==> config.mk <==
export PLATFORM = ihp-sg13g2
export DESIGN_NAME = report_collector
export DESIGN_NICKNAME = d
export VERILOG_FILES = /design/src/rtl/ultrascan_report_pkg.sv /design/src/rtl/report_fifo.sv /design/src/rtl/report_collector.sv
export SDC_FILE = /design/constraint.sdc
export NUM_CORES = 1
export LEC_CHECK = 0
export BUFFER_PORTS_ARGS = -buffer_cell sg13g2_buf_2
export CAP_MARGIN = 10
export CORE_MARGIN = 20
export CORE_UTILIZATION = 43
export CTS_BUF_LIST = sg13g2_buf_2 sg13g2_buf_4 sg13g2_buf_8
export DETAILED_ROUTE_END_ITERATION = 7
export SETUP_SLACK_MARGIN = 0.4
export SYNTH_ARGS = -nofsm -noshare
export SYNTH_HDL_FRONTEND = slang
export SYNTH_SLANG_ARGS = --single-unit
==> constraint.sdc <==
create_clock -name clk -period 4.05 [get_ports clk]
set_input_delay 0.81 -clock clk [delete_from_list [all_inputs] [get_ports clk]]
set_output_delay 0.81 -clock clk [all_outputs]
set_load 0.01 [all_outputs]
==> src/rtl/ultrascan_report_pkg.sv <==
// Shared types for the report collection path: record layout,
// drop counter width and the capture FSM states.
package ultrascan_report_pkg;

  localparam int DROP_CNT_W   = 16;
  localparam int DEF_OFFSET_W = 32;
  localparam int DEF_ID_W     = 3;

  typedef struct packed {
    logic [DEF_OFFSET_W-1:0] offset;
    logic [DEF_ID_W-1:0]     id;
  } report_rec_t;

  typedef enum logic {
    IDLE,
    DRAIN
  } fsm_t;

endpackage

==> src/rtl/report_fifo.sv <==
// Show-ahead record FIFO; a push into a full FIFO is legal when
// a pop happens in the same cycle (the freed slot is reused).
import ultrascan_report_pkg::*;

module report_fifo #(
  parameter int  DEPTH = 16,
  parameter type T     = report_rec_t,
  localparam int AW    = $clog2(DEPTH),
  localparam int CW    = AW + 1
) (
  input  logic          clk,
  input  logic          reset,
  input  logic          flush,
  input  logic          push,
  input  T              wdata,
  input  logic          pop,
  output T              rdata,
  output logic          full,
  output logic          empty,
  output logic [CW-1:0] count
);

  T              mem [DEPTH];
  logic [AW-1:0] wr_ptr;
  logic [AW-1:0] rd_ptr;

  assign full  = (count == CW'(DEPTH));
  assign empty = (count == '0);
  assign rdata = mem[rd_ptr];

  always_ff @(posedge clk) begin
    if (push) mem[wr_ptr] <= wdata;
  end

  always_ff @(posedge clk or posedge reset) begin
    if (reset) begin
      wr_ptr <= '0;
      rd_ptr <= '0;
      count  <= '0;
    end else if (flush) begin
      wr_ptr <= '0;
      rd_ptr <= '0;
      count  <= '0;
    end else begin
      if (push) wr_ptr <= wr_ptr + AW'(1);
      if (pop)  rd_ptr <= rd_ptr + AW'(1);
      case ({push, pop})
        2'b10:   count <= count + CW'(1);
        2'b01:   count <= count - CW'(1);
        default: count <= count;
      endcase
    end
  end

endmodule

==> src/rtl/report_collector.sv <==
// Turns per-symbol automata report vectors into {offset, id}
// records, lowest id first, with stall back-pressure to the feeder.
import ultrascan_report_pkg::*;

module report_collector #(
  parameter int  NUM_REPORTS = 8,
  parameter int  OFFSET_W    = 32,
  parameter int  FIFO_DEPTH  = 16,
  parameter int  REPORT_LAT  = 1,
  localparam int ID_W = (NUM_REPORTS > 1) ? $clog2(NUM_REPORTS) : 1
) (
  input  logic                   clk,
  input  logic                   reset,
  input  logic                   run,
  input  logic                   flush,
  input  logic [NUM_REPORTS-1:0] report_vec,
  output logic                   stall,
  output logic                   out_valid,
  input  logic                   out_ready,
  output logic [OFFSET_W-1:0]    out_offset,
  output logic [ID_W-1:0]        out_id,
  output logic                   overflow,
  output logic [DROP_CNT_W-1:0]  drop_count
);

  localparam int CW = $clog2(FIFO_DEPTH) + 1;

  typedef struct packed {
    logic [OFFSET_W-1:0] offset;
    logic [ID_W-1:0]     id;
  } rec_t;

  fsm_t                   state;
  fsm_t                   state_nx;
  logic [OFFSET_W-1:0]    sym_count;
  logic [OFFSET_W-1:0]    pend_off;
  logic [NUM_REPORTS-1:0] pending;
  logic [NUM_REPORTS-1:0] pend_rest;
  logic [ID_W-1:0]        low_id;
  logic                   hit;
  logic                   multi;
  logic                   can_push;
  logic                   fifo_push;
  logic                   fifo_pop;
  logic                   fifo_full;
  logic                   fifo_empty;
  logic [CW-1:0]          fifo_count;
  logic                   accept;
  logic                   drop;
  rec_t                   wrec;
  rec_t                   head;

  assign pend_rest = pending & (pending - NUM_REPORTS'(1));
  assign multi     = |pend_rest;
  assign hit       = run & (|report_vec);
  assign fifo_pop  = ~fifo_empty & out_ready;
  assign can_push  = ~fifo_full | fifo_pop;
  assign wrec      = '{offset: pend_off, id: low_id};

  assign stall      = multi | (fifo_count >= CW'(FIFO_DEPTH - 1));
  assign out_valid  = ~fifo_empty;
  assign out_offset = fifo_empty ? '0 : head.offset;
  assign out_id     = fifo_empty ? '0 : head.id;

  always_comb begin
    low_id = '0;
    for (int i = NUM_REPORTS - 1; i >= 0; i--) begin
      if (pending[i]) low_id = ID_W'(i);
    end
  end

  // A new vector is only taken when pending empties this cycle.
  always_comb begin
    state_nx  = state;
    fifo_push = 1'b0;
    accept    = 1'b0;
    drop      = 1'b0;
    case (state)
      IDLE: begin
        if (hit) begin
          accept   = 1'b1;
          state_nx = DRAIN;
        end
      end
      DRAIN: begin
        fifo_push = can_push;
        if (hit) begin
          if (!multi && can_push) accept = 1'b1;
          else                    drop   = 1'b1;
        end
        if (fifo_push && !multi && !accept) state_nx = IDLE;
      end
      default: state_nx = IDLE;
    endcase
  end

  always_ff @(posedge clk or posedge reset) begin
    if (reset)      state <= IDLE;
    else if (flush) state <= IDLE;
    else            state <= state_nx;
  end

  always_ff @(posedge clk or posedge reset) begin
    if (reset) begin
      sym_count  <= '0;
      pending    <= '0;
      pend_off   <= '0;
      overflow   <= 1'b0;
      drop_count <= '0;
    end else if (flush) begin
      sym_count  <= '0;
      pending    <= '0;
      pend_off   <= '0;
      overflow   <= 1'b0;
      drop_count <= '0;
    end else begin
      if (run) sym_count <= sym_count + OFFSET_W'(1);
      if (accept) begin
        pending  <= report_vec;
        pend_off <= sym_count - OFFSET_W'(REPORT_LAT);
      end else if (fifo_push) begin
        pending  <= pend_rest;
      end
      if (drop) begin
        overflow <= 1'b1;
        if (drop_count != '1) drop_count <= drop_count + DROP_CNT_W'(1);
      end
    end
  end

  report_fifo #(
    .DEPTH (FIFO_DEPTH),
    .T     (rec_t)
  ) u_fifo (
    .clk   (clk),
    .reset (reset),
    .flush (flush),
    .push  (fifo_push),
    .wdata (wrec),
    .pop   (fifo_pop),
    .rdata (head),
    .full  (fifo_full),
    .empty (fifo_empty),
    .count (fifo_count)
  );

endmodule

==> summary.txt, run 1 <==
Clock tree
  – Worst-path clk slew: around 0.040 ns
  – Skew-Pair Late Insertion Delay: 0.40 ns
  – Longest Clk Path Bufs: 3
  – H-Tree Depth: 4
  – CTS Hold Bufs: 0
  – Total CTS buffers: 100
  – Clock sink count: around 660
  – Postcts setup bufs: 0
  – Post-cts sizing count: 0
  – Clock root cell: buf_8
  – CTS tree: built

Layout
  – Commonest cells after routing, fill and taps aside: dfrbpq_1 (663), tiehi (560), mux2_1 (505)
  – Fillers: 7039
  – Most common cell after layout, fill and taps aside: dfrbpq_1
  – Share of post-route cells with drive strength above 1: around 6.5%
  – ANT cells: 0
  – Non-filler cells, final: 3058
  – Multi-input gate area: 21950 µm²
  – Area grow syn2layout: 11.55%
  – Final net count: about 3100
  – Register area: about 32000 µm²

Timing
  – Fin Hold WS: between 0.2 and 0.3 ns
  – Period minus WS final: between 3 and 4 ns
  – Period utilization: about three quarters
  – Slew Viols, Final: 0
  – Max Clk Rate: about 0.32 GHz
  – RSZ-0062 raised after global routing: false
  – Setup_tns: 0 ns
  – Clock skew: 0.01743 ns
  – Worst-Margin Slew: about 0.85 ns
  – Final setup fails: 0
  – Slew headroom: between 60% and 70%
  – Fin worst setup slack: 0.9349 ns
  – Hold Fails Final Rpt: 0
  – Max-fanout violation count: 1

Pwr
  – VDD IR-drop max: approximately 4.2 mV
  – LEAKAGE: roughly 4.5 µW
  – Switching Power: 2920 µW
  – Seq pwr share: roughly three fifths
  – Logic pwr share: around 17%
  – Power Dens Cells: between 200 and 250 nW/µm²
  – Switching Fraction: 18.35%
  – Internal power: 12990 µW
  – Power consumption: between 15000 and 20000 µW
  – Clk network pwr share: 23.3%

Worst setup path
  – FF-to-FF path depth: 9
  – Crit path capture: out_offset[4]
  – Critical Path AT: between 2 and 2.5 ns
  – Reg-to-Reg End: u_fifo.mem[13][16]
  – CP Capture Type: output pin
  – Worst path required time: about 3.2 ns
  – Launching point of the worst reg2reg path: u_fifo.count[1]
  – Crit path from: u_fifo.rd_ptr[0]
  – CP Launch Type: flip-flop
  – Critical Setup Path Class: reg -> out
  – CP max FO: 8
  – Reg-to-reg slack, setup: approximately 1.7 ns

GRT
  – Total track usage: 8.262%
  – Global route overflow: 0
  – Vias in the first global route: roughly 21000
  – Antenna violations before repair: 0
  – Largest net degree at the start of global routing: 17
  – First-pass GRT wire length: between 150000 and 200000 µm

Placement
  – Placed cells: 2944
  – Routability congestion estimate: a little under 0.5
  – Placed wire-length estimate: between 70000 and 80000 µm
  – Port bufs: between 60 and 70
  – Setup Slack @ Placement: about 1.2 ns

Hold path
  – Worst hold path type: reg -> reg
  – Hold Path Stages: 2

Die
  – Tap Cells: 0
  – Die Ht: between 400 and 500 µm
  – Num rows: 95
  – DIE WIDTH: ~400 µm
  – Core ar.: around 130000 µm²
  – Number of top-level pins: 67
  – Die area: about 160000 µm²
  – Initial Util: between 40 and 50%

Synth
  – Post-synthesis sequential area ratio: 56.73%
  – Synth unique cells: 36
  – Post-Syn Instances: 2350
  – Yosys reg bits: around 660
  – Cell Area, Synth: ~57000 µm²
  – Most used DFF post-synth: dfrbpq_1
  – Synth warnings: 1
  – Syn avg cell area: approximately 24 µm²

Routing
  – Vias: 18880
  – DRC: 0
  – Iter 0 DRT Violations: slightly below 900
  – Routed WL: around 100000 µm
  – Via-per-instance ratio: 6.175
  – First drt pass iteration count: 5
  – Routed len/inst: roughly 34 µm
  – Final ANT Viol Nets: 0

Status
  – Failing checks: max-fanout violations
  – Status: finished, violations left

Job
  – Max_cap viols: 0
==> cells by family after synthesis <==
kind of cell / after synthesis / share of synthesized area [%]
multiplexers: 673 / 27.18
flip-flops: 663 / 56.73
AND/OR/NAND/NOR: 479 / 7.114
buffers and inverters: 325 / 4.934
AO/OA/AOI/OAI: 140 / 2.282
XOR/XNOR: 69 / 1.749
other: 1 / 0.01268
==> synth_stat cells (11+ instances only) <==
master / instances / share of area (%)
nand3_1: 27 / 0.43
inv_1: 29 / 0.28
nand2b_1: 16 / 0.25
xnor2_1: 52 / 1.3
mux2_1: 505 / 16
nor3_1: 49 / 0.78
and3_1: 11 / 0.24
buf_2: 76 / 1.2
nand2_1: 132 / 1.7
buf_4: 27 / 0.68
nor2_1: 129 / 1.6
buf_1: 183 / 2.3
mux4_1: 168 / 11
dfrbpq_1: 663 / 57
a21oi_1: 40 / 0.63
o21ai_1: 93 / 1.5
nand4_1: 13 / 0.25
xor2_1: 17 / 0.43
and2_1: 52 / 0.82
==> how the worst min path moves through the flow <==
stage | start | to
5_1_grt | u_fifo.mem[8][27] | u_fifo.mem[8][27]
3_3_place_gp | u_fifo.mem[1][1] | u_fifo.mem[1][1]
3_5_place_dp | u_fifo.mem[15][27] | u_fifo.mem[15][27]
6_report | u_fifo.mem[15][27] | u_fifo.mem[15][27]
4_1_cts | u_fifo.mem[15][27] | u_fifo.mem[15][27]
2_1_floorplan | u_fifo.mem[13][0] | u_fifo.mem[13][0]
==> power by group through the flow <==
stage | Clock, µW | Combinational [µW] | Sequential (µW)
CTS | 3750 | 2730 | 9510
global route | 3990 | 2890 | 9530
global placement | 0 | 2700 | 9590
finish | 3710 | 2700 | 9510
floorplan | 0 | 2210 | 9490
detailed placement | 0 | 2720 | 9600
==> metal layers <==
metal	GRT usage (%)	wire [µm]
Metal3	13.85	47920
Metal5	0	0
Metal2	19.64	55420
Metal4	0.08895	1287
==> final cells by class <==
class,instances,area share [%]
Clock inverter,1,0.008522
Clock buffer,113,4.173
Inverter,29,0.2472
Multi-Input combinational cell,1361,34.36
Sequential cell,663,50.85
Tie cell,560,6.363
Timing Repair Buffer,331,3.994
==> flip-flops by register name (all words and copies together) (netlist names) <==
register,cells
u_fifo.mem,560
pend_off,32
sym_count,32
drop_count,16
pending,8
u_fifo.count,5
u_fifo.rd_ptr,4
u_fifo.wr_ptr,4
overflow,1
state,1
==> worst max-delay path: stages (launching register included) <==
cell and delay [ns]:
dfrbpq_1 0.41, buf_2 0.27, buf_1 0.24, buf_1 0.30
mux4_1 0.30, mux4_1 0.21, and2_1 0.09, buf_2 0.08
==> through the flow <==
| stage | util, % | instance area (µm²) |
|---|---|---|
| after floorplan | - | 61310 |
| after global placement | 46.78 | 61200 |
| after detailed placement | 46.78 | 61200 |
| after CTS | 48.82 | 63870 |
| after global routing | 48.82 | 63870 |
| final | 48.82 | 63870 |
Power figures use the tool's default switching activity.
==> run 2: changes to the inputs <==
--- a/config.mk
+++ b/config.mk
@@ -5,6 +5,7 @@
 export SDC_FILE = /design/constraint.sdc
 export NUM_CORES = 1
 export LEC_CHECK = 0
+export ABC_AREA = 1
 export BUFFER_PORTS_ARGS = -buffer_cell sg13g2_buf_2
 export CAP_MARGIN = 10
 export CORE_MARGIN = 20
==> constraint.sdc (replaced) <==
create_clock -name clk -period 2.95 [get_ports clk]
set_input_delay 0.59 -clock clk [delete_from_list [all_inputs] [get_ports clk]]
set_output_delay 0.59 -clock clk [all_outputs]
set_load 0.01 [all_outputs]
==> summary.txt, run 2 <==
Worst setup path
  – Reg-to-reg slack, setup: 0.64 ns (-1.09 ns)
  – Worst path slowest cell: nor3_2
  – FF-to-FF path depth: 14 (+5)
  – Worst path required time: 2.36 ns (-0.88 ns)
  – CP Cell Sequence: buf_1, nor2_2, buf_8, buf_8, buf_1, a22oi_1, nand3_1, a21oi_1, nor3_2, buf_2
  – Critical Path AT: 1.88 ns (-0.43 ns)
  – Critical Setup Path Class: reg -> out
  – Worst path bufs/invs: 5 (+1)
  – CP max FO: 8 (unchanged)
  – CP Capture Type: output pin
  – CP peak stage delay: 0.25 ns (-0.16 ns)
  – Top cell family by delay on the critical path: buffers and inverters
  – Launching point of the worst reg2reg path: sym_count[0]
  – Reg-to-Reg End: pend_off[25]
  – CP Launch Type: flip-flop

Routing
  – Detail Route Metal4 WL: 4174 µm (+220%)
  – Final ANT Viol Nets: 0 (unchanged)
  – DR top layer: Metal5
  – First drt pass iteration count: 5 (unchanged)
  – DRC: 0 (unchanged)
  – Routed WL: 119400 µm (+14%)
  – Metal3 wire length: 55310 µm (+15%)
  – WL Metal2: 59900 µm (+8.1%)
  – Via-per-instance ratio: 5.947 (-3.7%)
  – Iter 0 DRT Violations: 1177 (+33%)
  – Routed len/inst: 27.87 µm (-19%)
  – Vias: 25480 (+35%)

Synth
  – Top cells by area, synth: dfrbpq_1 (59%), o21ai_1 (11%), nand2_1 (9.3%), a21oi_1 (4.3%), buf_1 (3.8%)
  – Most common cell in the synthesized netlist: nand2_1
  – Synth unique cells: 29 (-19%)
  – Cell Area, Synth: 55470 µm² (-3.1%)
  – Yosys top cell area share: 58.55% (+1.8 points)
  – Most used DFF post-synth: dfrbpq_1
  – Syn avg cell area: 16.29 µm² (-33%)
  – Post-synthesis sequential area ratio: 58.55% (+1.8 points)
  – Synth top cells by count: nand2_1 (711), o21ai_1 (686), dfrbpq_1 (663)
  – Synth warnings: 1 (unchanged)
  – Post-Syn Instances: 3405 (+45%)
  – Dominant cell type by area after synthesis: dfrbpq_1
  – Yosys reg bits: 663 (unchanged)

Timing
  – Worst-Margin Slew: 0.5288 ns (-0.3226 ns)
  – Fin Hold WS: 0.2889 ns (+0.008272 ns)
  – RSZ-0062 raised after global routing: true
  – Period utilization: 83.64%
  – Period minus WS final: between 2 and 2.5 ns
  – Slew Viols, Final: 0 (unchanged)
  – Final setup fails: 0 (unchanged)
  – Max-fanout violation count: 1 (unchanged)
  – Clock skew: 0.01056 ns (-0.006861 ns)
  – Setup_tns: 0 ns (unchanged)
  – Hold Fails Final Rpt: 0 (unchanged)
  – Max Clk Rate: approximately 0.41 GHz
  – Slew headroom: 78.91% (+13 points)

Pwr
  – LEAKAGE: 4.215 µW (-7.3%)
  – Seq pwr share: 62.0% (+2.3 points)
  – VDD IR-drop max: 7.360 mV (+77%)
  – Logic pwr share: 14.1% (-2.8 points)
  – Power Dens Cells: 332.0 nW/µm² (+33%)
  – Switching Power: 4574 µW (+57%)
  – Internal power: 16840 µW (+30%)
  – Clk network pwr share: 23.9% (+0.6 points)
  – Switching Fraction: 21.36% (+3.0 points)
  – Power consumption: 21410 µW (+35%)

Layout
  – Non-filler cells, final: 4285 (+40%)
  – Max reg flops: 560 (unchanged)
  – Most flop-heavy register: u_fifo.mem
  – Final core occ: 50.63% (+1.8 points)
  – Leading registers by flop count: u_fifo.mem x560, pend_off x32, sym_count x32
  – Commonest cells after routing, fill and taps aside: nand2_1 (710), o21ai_1 (686), dfrbpq_1 (659)
  – Share of post-route cells with drive strength above 1: 8.121% (+1.6 points)
  – Most common cell after layout, fill and taps aside: nand2_1
  – Area grow syn2layout: 16.27%
  – ANT cells: 0 (unchanged)
  – Final net count: 4286 (+40%)

GRT
  – Antenna violations before repair: 0 (unchanged)
  – Vias in the first global route: 25350 (+23%)
  – Largest net degree at the start of global routing: 17 (unchanged)
  – First-pass GRT wire length: 180200 µm (+14%)
  – Global route overflow: 0 (unchanged)
  – Total track usage: 9.580% (+1.3 points)

Die
  – Tap Cells: 0 (unchanged)
  – DIE WIDTH: 399.2 µm (-1.4%)
  – Number of top-level pins: 67 (unchanged)
  – Core ar.: 127400 µm² (-2.6%)
  – Num rows: 94 (-1.1%)
  – Die Ht: 399.2 µm (-1.4%)
  – Initial Util: 43.54% (-0.22 points)
  – Die area: 159300 µm² (-2.8%)

Hold path
  – Worst Hold Path EP: u_fifo.mem[15][6]
  – Hold Path Stages: 2 (unchanged)
  – Hold_sp: u_fifo.mem[15][6]
  – Worst hold path type: reg -> reg

Clock tree
  – Skew-Pair Late Insertion Delay: 0.40 ns (about the same)
  – Clock sink count: 663 (unchanged)
  – H-Tree Depth: 4 (unchanged)
  – Total CTS buffers: 100 (unchanged)
  – Worst-path clk slew: 0.03 ns (about the same)
  – Clock root cell: buf_8
  – Longest Clk Path Bufs: 3 (unchanged)
  – CTS tree: built

Placement
  – Placed wire-length estimate: 90830 µm (+18%)
  – Routability congestion estimate: 0.5017 (+3.9%)
  – Port bufs: 66 (unchanged)
  – Placed cells: 4157 (+41%)

Status
  – Failing checks: max-fanout violations
  – Status: finished, violations left

Job
  – Max_cap viols: 0 (unchanged)
[run 2: changes by cell type after synthesis, moves of 21 or more]
cell     previous run  this run
a21oi_1            40       260
a22oi_1             0       104
and2_1             52        19
buf_1             183       293
buf_2              76         0
buf_4              27         6
inv_1              29       196
mux2_1            505        24
mux4_1            168         0
nand2_1           132       711
nand3_1            27       145
o21ai_1            93       686
xnor2_1            52         8
[run 2: worst max path at each step]
stage | start | end | slack (ns) | depth (start not counted)
after global placement | u_fifo.rd_ptr[1] | out_offset[23] | 0.45 | 10
final | u_fifo.rd_ptr[0] | out_offset[24] | 0.48 | 10
after global routing | u_fifo.rd_ptr[0] | out_offset[24] | 0.35 | 10
after CTS | u_fifo.rd_ptr[1] | out_offset[10] | 0.37 | 10
after floorplan | sym_count[0] | pend_off[30] | 0.99 | 16
after detailed placement | u_fifo.rd_ptr[1] | out_offset[24] | 0.37 | 9
[run 2: cells by family (layout without fill, tap and decap cells)]
kind of cell | after synthesis | after routing | synth area share, %
and+or+nand+nor | 1123 | 1123 | 15.85
AOI/OAI and AO/OA | 1073 | 1073 | 18.10
DFF | 663 | 663 | 58.55
buffers and inverters | 512 | 833 | 6.460
muxes | 24 | 24 | 0.7850
xor gates and xnor gates | 9 | 9 | 0.2355
other | 1 | 560 | 0.01308
[run 2: layout make-up]
type / count / area (µm²)
Fill cell: 7266 / 62910
Sequential cell: 663 / 32490
Multi-Input combinational cell: 2229 / 19610
Timing Repair Buffer: 517 / 4540
Tie cell: 560 / 4064
Clock buffer: 113 / 2665
Inverter: 202 / 1125
Clock inverter: 1 / 5.443
[run 2: metal layers]
layer / up-vias / track usage, %
Metal5: - / 0
Metal4: 4 / 0.2158
Metal3: 566 / 16.22
Metal2: 11720 / 22.48
Metal1: 13190 / -
[run 2: power by group through the flow]
| stage | Clock, µW | Sequential, µW | Combinational, µW |
|---|---|---|---|
| floorplan | 0 | 13300 | 1700 |
| global placement | 0 | 13400 | 2720 |
| detailed placement | 0 | 13400 | 2750 |
| CTS | 5150 | 13300 | 2880 |
| global route | 5480 | 13300 | 3330 |
| finish | 5120 | 13300 | 3010 |
[run 2: through the flow]
step | setup slack (ns) | area, µm²
6_report | 0.4827 | 64500
5_1_grt | 0.3491 | 64500
4_1_cts | 0.3703 | 64020
3_5_place_dp | 0.3673 | 61000
3_3_place_gp | 0.4467 | 61000
2_1_floorplan | 0.9916 | 59530
[run 2: worst register-to-register path, stage delays in order (launching register included)]
cell and delay (ns):
dfrbpq_1 0.22, nor2_2 0.11, nand4_1 0.20, nor3_2 0.16
nand4_1 0.19, nor3_2 0.16, nand4_1 0.15, buf_2 0.12
nor3_2 0.11, nand4_1 0.19, buf_1 0.13, nor2_2 0.12
nand3_1 0.11, xnor2_1 0.13, o21ai_1 0.10
[run 2: what timing repair did]
action	CTS	global route
hold buffers	0	0
pin swaps	6	19
resized for setup	92	72
endpoints found under the setup margin	36	48
endpoints found under the hold margin	0	0
setup buffers	3	11
==> run 3: changes to the inputs <==
--- a/config.mk
+++ b/config.mk
@@ -5,7 +5,7 @@
 export SDC_FILE = /design/constraint.sdc
 export NUM_CORES = 1
 export LEC_CHECK = 0
-export ABC_AREA = 1
+export ABC_AREA = 0
 export BUFFER_PORTS_ARGS = -buffer_cell sg13g2_buf_2
 export CAP_MARGIN = 10
 export CORE_MARGIN = 20
==> constraint.sdc (replaced) <==
create_clock -name clk -period 2.52 [get_ports clk]
set_input_delay 0.504 -clock clk [delete_from_list [all_inputs] [get_ports clk]]
set_output_delay 0.504 -clock clk [all_outputs]
set_load 0.01 [all_outputs]
==> summary.txt, run 3 (same netlist as run 1, synthesis figures left out) <==
Status
  – Status: finished, violations left
  – Failing checks: max-fanout violations

Pwr
  – Switching Power: 4886 µW (+6.8%)
  – VDD IR-drop max: 7.139 mV (-3.0%)
  – Logic pwr share: 20.0% (+5.9 points)
  – Seq pwr share: 57.5% (-4.5 points)
  – LEAKAGE: 4.464 µW (+5.9%)
  – Clk network pwr share: 22.6% (-1.3 points)
  – Switching Fraction: 18.41% (-3.0 points)
  – Internal power: 21650 µW (+29%)
  – Power Dens Cells: 401.7 nW/µm² (+21%)

Clock tree
  – Total CTS buffers: 101 (+1.0%)
  – Clock sink count: 663 (unchanged)
  – H-Tree Depth: 4 (unchanged)
  – Skew-Pair Late Insertion Delay: 0.40 ns (about the same)
  – Clock root cell: buf_8
  – CTS Hold Bufs: 0 (unchanged)
  – Longest Clk Path Bufs: 3 (unchanged)
  – Worst-path clk slew: 0.03 ns (about the same)
  – CTS tree: built

Routing
  – Iter 0 DRT Violations: 584 (-50%)
  – First drt pass iteration count: 5 (unchanged)
  – DRC: 0 (unchanged)
  – Routed len/inst: 33.02 µm (+18%)
  – Vias: 18990 (-25%)
  – Routed WL: 104000 µm (-13%)
  – Final ANT Viol Nets: 0 (unchanged)
  – Via-per-instance ratio: 6.033 (+1.4%)

GRT
  – Antenna violations before repair: 0 (unchanged)
  – Vias in the first global route: 20710 (-18%)
  – Global route overflow: 0 (unchanged)
  – First-pass GRT wire length: 157000 µm (-13%)
  – Largest net degree at the start of global routing: 17 (unchanged)
  – Total track usage: 8.181% (-1.4 points)

Placement
  – Placed cells: 2987 (-28%)
  – Port bufs: 66 (unchanged)
  – Placed wire-length estimate: 77240 µm (-15%)
  – Routability congestion estimate: 0.4810 (-4.1%)
  – Placed instance area: 61800 µm² (+1.3%)

Worst setup path
  – CP Launch Type: flip-flop
  – Crit path from: u_fifo.rd_ptr[1]
  – Worst path required time: 2.02 ns (-0.34 ns)
  – Critical Path AT: 1.58 ns (-0.30 ns)
  – Worst path slowest cell: mux4_1
  – Reg-to-reg slack, setup: 0.60 ns (-0.04 ns)
  – Critical Setup Path Class: reg -> out
  – CP Capture Type: output pin
  – CP max FO: 8 (unchanged)
  – CP Cell Sequence: buf_8, buf_8, buf_4, buf_1, mux4_1, mux4_1, and2_1, buf_2
  – CP peak stage delay: 0.20 ns (-0.05 ns)
  – Launching point of the worst reg2reg path: u_fifo.count[3]

Layout
  – Final net count: 3147 (-27%)
  – Area grow syn2layout: 15.38%
  – ANT cells: 0 (unchanged)
  – Commonest cells after routing, fill and taps aside: dfrbpq_1 (657), tiehi (560), mux2_1 (505)
  – Non-filler cells, final: 3148 (-27%)
  – Final instance area: 66070 µm² (+2.4%)
  – Share of post-route cells with drive strength above 1: 10.48% (+2.4 points)
  – Final core occ: 50.50% (-0.13 points)
  – Leading registers by flop count: u_fifo.mem x560, pend_off x32, sym_count x32
  – Most flop-heavy register: u_fifo.mem
  – Max reg flops: 560 (unchanged)
  – Most common cell after layout, fill and taps aside: dfrbpq_1

Timing
  – Slew headroom: 75.19% (-3.7 points)
  – Slew Viols, Final: 0 (unchanged)
  – Worst-Margin Slew: 0.6220 ns (+0.09320 ns)
  – Period utilization: 82.89%
  – Clock skew: 0.01218 ns (+0.001613 ns)
  – Setup_tns: 0 ns (unchanged)
  – Final setup fails: 0 (unchanged)
  – Max Clk Rate: between 0.4 and 0.5 GHz
  – Hold Fails Final Rpt: 0 (unchanged)
  – RSZ-0062 raised after global routing: true
  – Max-fanout violation count: 1 (unchanged)
  – Period minus WS final: roughly 2.1 ns

Die
  – Number of top-level pins: 67 (unchanged)
  – Die area: 163900 µm² (+2.9%)
  – Tap Cells: 0 (unchanged)
  – DIE WIDTH: 404.9 µm (+1.4%)
  – Initial Util: 43.77% (+0.22 points)
  – Core ar.: 130800 µm² (+2.7%)
  – Die Ht: 404.9 µm (+1.4%)
  – Num rows: 95 (+1.1%)

Job
  – Max_cap viols: 0 (unchanged)

Hold path
  – Worst hold path type: reg -> reg
  – Hold_sp: u_fifo.mem[0][2]
[run 3: power by group through the flow]
stage          sequential, µW  combinational (µW)  clock, µW
6_report                15300                5300       5980
5_1_grt                 15300                5630       6450
4_1_cts                 15300                5030       6060
3_5_place_dp            15400                4500          0
3_3_place_gp            15400                4470          0
2_1_floorplan           15200                3540          0
[run 3: per-layer routing]
| metal | vias up | global-route usage (%) | wire length (µm) |
|---|---|---|---|
| Metal1 | 10010 | - | - |
| Metal2 | 8785 | 19.47 | 55040 |
| Metal3 | 190 | 13.75 | 47770 |
| Metal4 | 2 | 0.01779 | 1149 |
| Metal5 | - | 0 | 2 |
[run 3: critical path: cells and delay by family, from the launching register on]
kind          cells  cell delay (ns)
flops             1             0.19
simple gates      1             0.08
mux               2             0.36
buf+inv           5             0.56
[run 3: final timing paths]
check / end / cells past startpoint
max in group asynchronous: drop_count[7] / 5
min in group asynchronous: drop_count[2] / 3
max reg2reg: pend_off[27] / 10
min: u_fifo.mem[0][2] / 2
max: out_offset[12] / 8
min reg2reg: u_fifo.mem[0][2] / 2
[run 3: layout make-up]
cell class	instances	area (µm²)
repair buffers	418	4672
clock inverters	4	34.47
clock buffers	113	2665
inverters	29	165.1
multi-input cells	1361	21970
fillers	6921	64760
flip-flops and latches	663	32490
tie cells	560	4064
[run 3: what timing repair did]
item	CTS	global route
pin swaps	8	4
setup buffers	22	22
endpoints found under the hold margin	0	0
setup endpoints to repair	36	51
resized for setup	111	41
[run 3: stage by stage]
step	setup slack [ns]	power [µW]	hold WS, ns
5_1_grt	0.2803	27380	0.2180
6_report	0.4312	26540	0.2838
3_5_place_dp	0.3228	19930	0.2776
2_1_floorplan	0.6313	18790	0.2622
3_3_place_gp	0.3544	19880	0.2725
4_1_cts	0.3334	26360	0.2245
